==> src/rtl/at45_pkg.sv <==
// Opcodes, status-bit position and FSM encoding shared by the AT45 read sequencer.
package at45_pkg;

    localparam logic [7:0] OP_STATUS    = 8'hD7;
    localparam logic [7:0] OP_CONT_READ = 8'h03;
    localparam logic [7:0] DUMMY        = 8'h00;
    localparam int         RDY_BIT      = 7;

    typedef enum logic [3:0] {
        S_IDLE   = 4'd0,
        S_ST_CMD = 4'd1,
        S_ST_RD  = 4'd2,
        S_CMD    = 4'd3,
        S_A2     = 4'd4,
        S_A1     = 4'd5,
        S_A0     = 4'd6,
        S_DATA   = 4'd7,
        S_DONE   = 4'd8
    } state_t;

endpackage

==> src/rtl/at45_read_sequencer.sv <==
// AT45DBxx continuous-array-read sequencer: polls status until RDY, then sends 0x03 + address and streams N bytes.
// Rd_Valid lags SPI_Done_Sig by one clock; each engine byte is held until SPI_Done_Sig. AT45_POLL_TIMEOUT_EN adds a poll abort.
module at45_read_sequencer
    import at45_pkg::*;
#(
    parameter int          LEN_W     = 10,
    parameter logic [15:0] MAX_POLLS = 16'd50000
) (
    input  logic             CLK,
    input  logic             RSTn,
    input  logic             Rd_Start_Sig,
    input  logic [23:0]      Rd_Addr,
    input  logic [LEN_W-1:0] Rd_Len,
    output logic             Busy,
    output logic [7:0]       Rd_Data,
    output logic             Rd_Valid,
    output logic             Rd_Done_Sig,
    output logic             Rd_Err,
    output logic             SPI_Start_Sig,
    output logic [8:0]       SPI_Data,
    input  logic             SPI_Done_Sig,
    input  logic [7:0]       SPI_Rdata
);

    localparam logic [LEN_W-1:0] LEN_ONE = {{(LEN_W-1){1'b0}}, 1'b1};

    if (MAX_POLLS == 16'd0) begin : g_bad_max_polls
        $error("MAX_POLLS must be nonzero");
    end

    state_t           state_q, state_d;
    logic [23:0]      addr_q, addr_d;
    logic [LEN_W-1:0] remain_q, remain_d;
    logic             busy_q, busy_d;
    logic [7:0]       rd_data_q, rd_data_d;
    logic             rd_valid_q, rd_valid_d;
    logic             rd_done_q, rd_done_d;
    logic             spi_start_q, spi_start_d;
    logic [8:0]       spi_data_q, spi_data_d;
    logic [8:0]       tx_byte;
    logic             byte_done;

`ifdef AT45_POLL_TIMEOUT_EN
    logic [15:0] poll_q, poll_d;
    logic [15:0] poll_inc;
    logic        err_q, err_d;
`endif

    assign byte_done = spi_start_q & SPI_Done_Sig;

    always_comb begin
        tx_byte = 9'h000;
        case (state_q)
            S_ST_CMD: tx_byte = {1'b0, OP_STATUS};
            S_ST_RD:  tx_byte = {1'b1, DUMMY};
            S_CMD:    tx_byte = {1'b0, OP_CONT_READ};
            S_A2:     tx_byte = {1'b0, addr_q[23:16]};
            S_A1:     tx_byte = {1'b0, addr_q[15:8]};
            S_A0:     tx_byte = {1'b0, addr_q[7:0]};
            S_DATA:   tx_byte = {(remain_q == LEN_ONE), DUMMY};
            default:  tx_byte = 9'h000;
        endcase
    end

    always_comb begin
        state_d     = state_q;
        addr_d      = addr_q;
        remain_d    = remain_q;
        busy_d      = busy_q;
        rd_data_d   = rd_data_q;
        rd_valid_d  = 1'b0;
        rd_done_d   = 1'b0;
        spi_start_d = spi_start_q;
        spi_data_d  = spi_data_q;
`ifdef AT45_POLL_TIMEOUT_EN
        poll_d   = poll_q;
        poll_inc = poll_q + 16'd1;
        err_d    = err_q;
`endif

        // Every byte-sending state: raise the request once, drop it on completion.
        if (state_q != S_IDLE && state_q != S_DONE) begin
            if (!spi_start_q) begin
                spi_start_d = 1'b1;
                spi_data_d  = tx_byte;
            end else if (SPI_Done_Sig) begin
                spi_start_d = 1'b0;
            end
        end

        case (state_q)
            S_IDLE: begin
                if (Rd_Start_Sig) begin
                    addr_d   = Rd_Addr;
                    remain_d = Rd_Len;
                    busy_d   = 1'b1;
                    state_d  = (Rd_Len == '0) ? S_DONE : S_ST_CMD;
`ifdef AT45_POLL_TIMEOUT_EN
                    poll_d = 16'd0;
                    err_d  = 1'b0;
`endif
                end
            end
            S_ST_CMD: if (byte_done) state_d = S_ST_RD;
            S_ST_RD: begin
                if (byte_done) begin
                    if (SPI_Rdata[RDY_BIT]) begin
                        state_d = S_CMD;
                    end else begin
`ifdef AT45_POLL_TIMEOUT_EN
                        poll_d  = poll_inc;
                        state_d = (poll_inc == MAX_POLLS) ? S_DONE : S_ST_CMD;
`else
                        state_d = S_ST_CMD;
`endif
                    end
                end
            end
            S_CMD: if (byte_done) state_d = S_A2;
            S_A2:  if (byte_done) state_d = S_A1;
            S_A1:  if (byte_done) state_d = S_A0;
            S_A0:  if (byte_done) state_d = S_DATA;
            S_DATA: begin
                if (byte_done) begin
                    rd_data_d  = SPI_Rdata;
                    rd_valid_d = 1'b1;
                    remain_d   = remain_q - LEN_ONE;
                    if (remain_q == LEN_ONE) state_d = S_DONE;
                end
            end
            S_DONE: begin
                rd_done_d = 1'b1;
                busy_d    = 1'b0;
                state_d   = S_IDLE;
`ifdef AT45_POLL_TIMEOUT_EN
                // Only a timeout leaves the poll count at the limit.
                err_d = (poll_q == MAX_POLLS);
`endif
            end
            default: state_d = S_IDLE;
        endcase
    end

    always_ff @(posedge CLK or negedge RSTn) begin
        if (!RSTn) begin
            state_q     <= S_IDLE;
            addr_q      <= 24'h000000;
            remain_q    <= '0;
            busy_q      <= 1'b0;
            rd_data_q   <= 8'h00;
            rd_valid_q  <= 1'b0;
            rd_done_q   <= 1'b0;
            spi_start_q <= 1'b0;
            spi_data_q  <= 9'h000;
        end else begin
            state_q     <= state_d;
            addr_q      <= addr_d;
            remain_q    <= remain_d;
            busy_q      <= busy_d;
            rd_data_q   <= rd_data_d;
            rd_valid_q  <= rd_valid_d;
            rd_done_q   <= rd_done_d;
            spi_start_q <= spi_start_d;
            spi_data_q  <= spi_data_d;
        end
    end

`ifdef AT45_POLL_TIMEOUT_EN
    always_ff @(posedge CLK or negedge RSTn) begin
        if (!RSTn) begin
            poll_q <= 16'd0;
            err_q  <= 1'b0;
        end else begin
            poll_q <= poll_d;
            err_q  <= err_d;
        end
    end
    assign Rd_Err = err_q;
`else
    assign Rd_Err = 1'b0;
`endif

    assign Busy          = busy_q;
    assign Rd_Data       = rd_data_q;
    assign Rd_Valid      = rd_valid_q;
    assign Rd_Done_Sig   = rd_done_q;
    assign SPI_Start_Sig = spi_start_q;
    assign SPI_Data      = spi_data_q;

endmodule

==> config.mk <==
export PLATFORM = ihp-sg13g2
export DESIGN_NAME = at45_read_sequencer
export DESIGN_NICKNAME = d
export VERILOG_FILES = /design/src/rtl/at45_pkg.sv /design/src/rtl/at45_read_sequencer.sv
export SDC_FILE = /design/constraint.sdc
export NUM_CORES = 1
export LEC_CHECK = 0
export ABC_AREA = 1
export BUFFER_PORTS_ARGS = -buffer_cell sg13g2_buf_2
export CAP_MARGIN = 20
export CELL_PAD_IN_SITES_DETAIL_PLACEMENT = 0
export CELL_PAD_IN_SITES_GLOBAL_PLACEMENT = 1
export CORE_MARGIN = 17
export CORE_UTILIZATION = 43
export DETAILED_ROUTE_END_ITERATION = 16
export PLACE_DENSITY_LB_ADDON = 0.25
export SLEW_MARGIN = 10
export SYNTH_ARGS = -nofsm -noshare
export SYNTH_HDL_FRONTEND = slang
export SYNTH_SLANG_ARGS = --single-unit
==> constraint.sdc <==
create_clock -name CLK -period 1.1 [get_ports CLK]
set_input_delay 0.22 -clock CLK [delete_from_list [all_inputs] [get_ports CLK]]
set_output_delay 0.22 -clock CLK [all_outputs]
set_load 0.05 [all_outputs]
==> flow_summary_export.csv <==
group,metric,value,unit
synthesis,syn-cell-area,0.005187,mm^2
floorplanning,die-area,0.02069,mm^2
grt,overflow,0,
power_and_ir_drop,ir_drop,22.42,mV
place,hpwlAfterDp,8005,um
detailed_routing,ant_nets,0,
timing,rsz0062_at_grt,"false",
place,port_buffers,66,
detailed_routing,dr_total_vias,2384,
power_and_ir_drop,power,9.307,mW
power_and_ir_drop,swShare,28.65,%
timing,drv_fanout,1,
worst_setup_path,startpoint_type,"flip-flop",
timing,max_slew_margin,92.55,%
grt,grt_pass1_wl,15720,um
timing,setup_violations,0,
timing,tightest_slew,0.1869,ns
timing,fmaxAchievable,995.1,MHz
power_and_ir_drop,p_int,6.640,mW
synthesis,postSynthAreaPerCell,16.79,um^2
detailed_routing,via_per_inst,5.381,
power_and_ir_drop,leakage,344.1,nW
synthesis,synth-seq-cells,59,
cells_and_area,utilization,57.03,%
synthesis,synth_common_cells,"dfrbpq_1, nand2_1, nor2_1, inv_1, mux2_1",
clock_tree,cts_hold_buffers,0,
place,dpl_worst_slack,0.03683,ns
clock_tree,clk_pin_slew,0.03,ns
timing,setup_tns,0,ns
synthesis,synth_ff_type,"dfrbpq_1",
timing,final_hold_viol_count,0,
timing,whs,0.07057,ns
floorplanning,ios,68,
detailed_routing,first_pass_iters,4,
timing,drv_slew,0,
synthesis,yosysTopAreaCellShare,55.72,%
floorplanning,core,0.01158,mm^2
synthesis,synth_top_cell_by_area,"dfrbpq_1",
cells_and_area,fin_cells,443,
floorplanning,rows,28,
detailed_routing,routedWlPerCell,22.81,um
worst_setup_path,critPathMaxFanout,7,
worst_setup_path,end_kind,"flip-flop",
worst_setup_path,cp_data_required_time,1.31,ns
grt,first_global_vias,2580,
cells_and_area,nets,476,
worst_setup_path,critical_path.most_common_cell,"nor2b_1",
floorplanning,nWellTaps,0,
timing,setup_slack,0.09505,ns
worst_setup_path,worstSetupPathType,"reg2reg",
worst_setup_path,cp.arrival,1.21,ns
synthesis,yosysSeqAreaShare,55.72,%
timing,fin_crit,1.005,ns
detailed_routing,wl,10100,um
flow_run,cap_violations,0,
power_and_ir_drop,switchingPower,2.666,mW
synthesis,postSynthCellCount,309,
clock_tree,cts_root_buffer,"buf_4",
clock_tree,cts_num_sinks,59,
floorplanning,fp.dieW,143.8,um
timing,skew,0.002738,ns
place,place_congestion,0.5029,
place,dpl-instance-area,0.006020,mm^2
grt,grt_use_total,6.951,%
power_and_ir_drop,power.share.clock,20.0,%
worst_setup_path,crit_chain,"nand2_2, nor2_2, buf_2, inv_2, buf_8, nand2_1, nor2b_1, nor3_1, nor2b_1",
power_and_ir_drop,p_comb_share,29.9,%
synthesis,synthDistinctLibCells,26,
clock_tree,clk_latency,0.33,ns
cells_and_area,antennaDiodeCount,0,
power_and_ir_drop,seq_power_share,50.1,%
grt,grt_start_max_net_pins,17,
clock_tree,clk_path_buf_depth,2,
cells_and_area,design_area,0.006606,mm^2
floorplanning,initial_utilization,44.78,%
clock_tree,cts_buffers,17,
worst_hold_path,hold_class,"in2reg",
detailed_routing,drc_errors,0,
worst_setup_path,cpMaxStageDelayCell,"dfrbpq_1",
cells_and_area,drive_gt1_share,27.09,%
power_and_ir_drop,power_density,1409,mW/mm^2
floorplanning,die_h,143.8,um
detailed_routing,drtIter0Drc,84,
cells_and_area,area_growth,27.35,%
synthesis,yosysMostFrequentCell,"dfrbpq_1",
grt,antenna_found_initial,0,
clock_tree,tritoncts,"done",
synthesis,ys_warn_count,1,
timing,finalCritPeriodShare,91.36,%
place,dp_cells,407,
outcome,status,"finished with violations",
synthesis,syn_nets,355,
worst_setup_path,crit_path_max_incr_delay,0.22,ns
outcome,violations,"fanout limit",
clock_tree,htreeDepth,4,
synthesis,synth.area.top_cells,"dfrbpq_1, mux2_1, nand2_1",
kinds of logic (layout without fill, tap and decap cells):
kind of cell | count (synthesis) | in the layout | synth area share (%)
multiplexers | 29 | 29 | 10.14
buffers and inverters | 43 | 177 | 5.492
flip-flops | 59 | 59 | 55.72
other | 1 | 1 | 0.1399
AND/OR/NAND/NOR | 131 | 131 | 19.94
XOR/XNOR | 1 | 1 | 0.2798
AO/OA/AOI/OAI | 45 | 45 | 8.284
cell type report:
| cell class | count | area [um^2] |
|---|---|---|
| fillers | 678 | 4977 |
| tie cells | 1 | 7.258 |
| flip-flops and latches | 59 | 2898 |
| multi-input cells | 206 | 2030 |
| inverters | 35 | 196.0 |
| clock inverters | 5 | 27.22 |
| clock buffers | 27 | 464.5 |
| repair buffers | 110 | 983.4 |
placed cells by master (no fill, tap or decap), drive strengths merged:
cell type,Yosys,final
o21ai,7,7
xnor2,1,1
inv,35,40
and2,1,1
tielo,1,1
nand4,2,2
buf,8,137
nor2,39,39
nor3,3,3
a21oi,29,29
nand2b,6,6
nand2,61,61
nor2b,6,6
a22oi,9,9
nand3b,1,1
nand3,12,12
mux2,29,29
dfrbpq,59,59
metal layers:
metal   up-vias  global-route usage [%]  wire length, um
Metal5        -                       0                7
Metal4        2                       0              193
Metal3       34                   11.58             4633
Metal2     1038                   16.78             5269
Metal1     1310                       -                -
worst paths after layout:
kind | start | to | slack (ns) | depth (start not counted)
setup / recovery | state_q[0] | remain_q[7] | 0.1 | 9
max in group asynchronous | RSTn | Rd_Data[2] | 0.67 | 3
hold reg to reg | addr_q[5] | addr_q[5] | 0.29 | 2
hold / removal | Rd_Addr[4] | addr_q[4] | 0.07 | 3
setup reg to reg | state_q[0] | remain_q[7] | 0.1 | 9
min in group asynchronous | RSTn | addr_q[11] | 0.22 | 2
worst max-delay path: cells and delay by family (launching register included):
kind / cells / cell delay [ns]
flip-flops: 1 / 0.22
buffers and inverters: 3 / 0.24
AND/OR/NAND/NOR: 6 / 0.42
registers in the layout (all words and copies together), names as in the netlist:
signal,count
remain_q,10
Rd_Data,8
state_q,4
Busy,1
addr_q,24
SPI_Data,9
SPI_Start_Sig,1
Rd_Done_Sig,1
Rd_Valid,1
power groups by stage:
stage	logic [mW]	clock network, mW	registers [mW]
2_1_floorplan	1.42	0	5.11
3_3_place_gp	2.71	0	4.65
3_5_place_dp	2.72	0	4.67
4_1_cts	2.74	1.89	4.65
5_1_grt	3.06	2.00	4.75
6_report	2.78	1.86	4.66
what timing repair did:
item,CTS,global route
gates resized for setup,0,19
setup buffers,0,4
setup endpoints to repair,0,29
No activity file was read; power rests on OpenSTA's default activity.
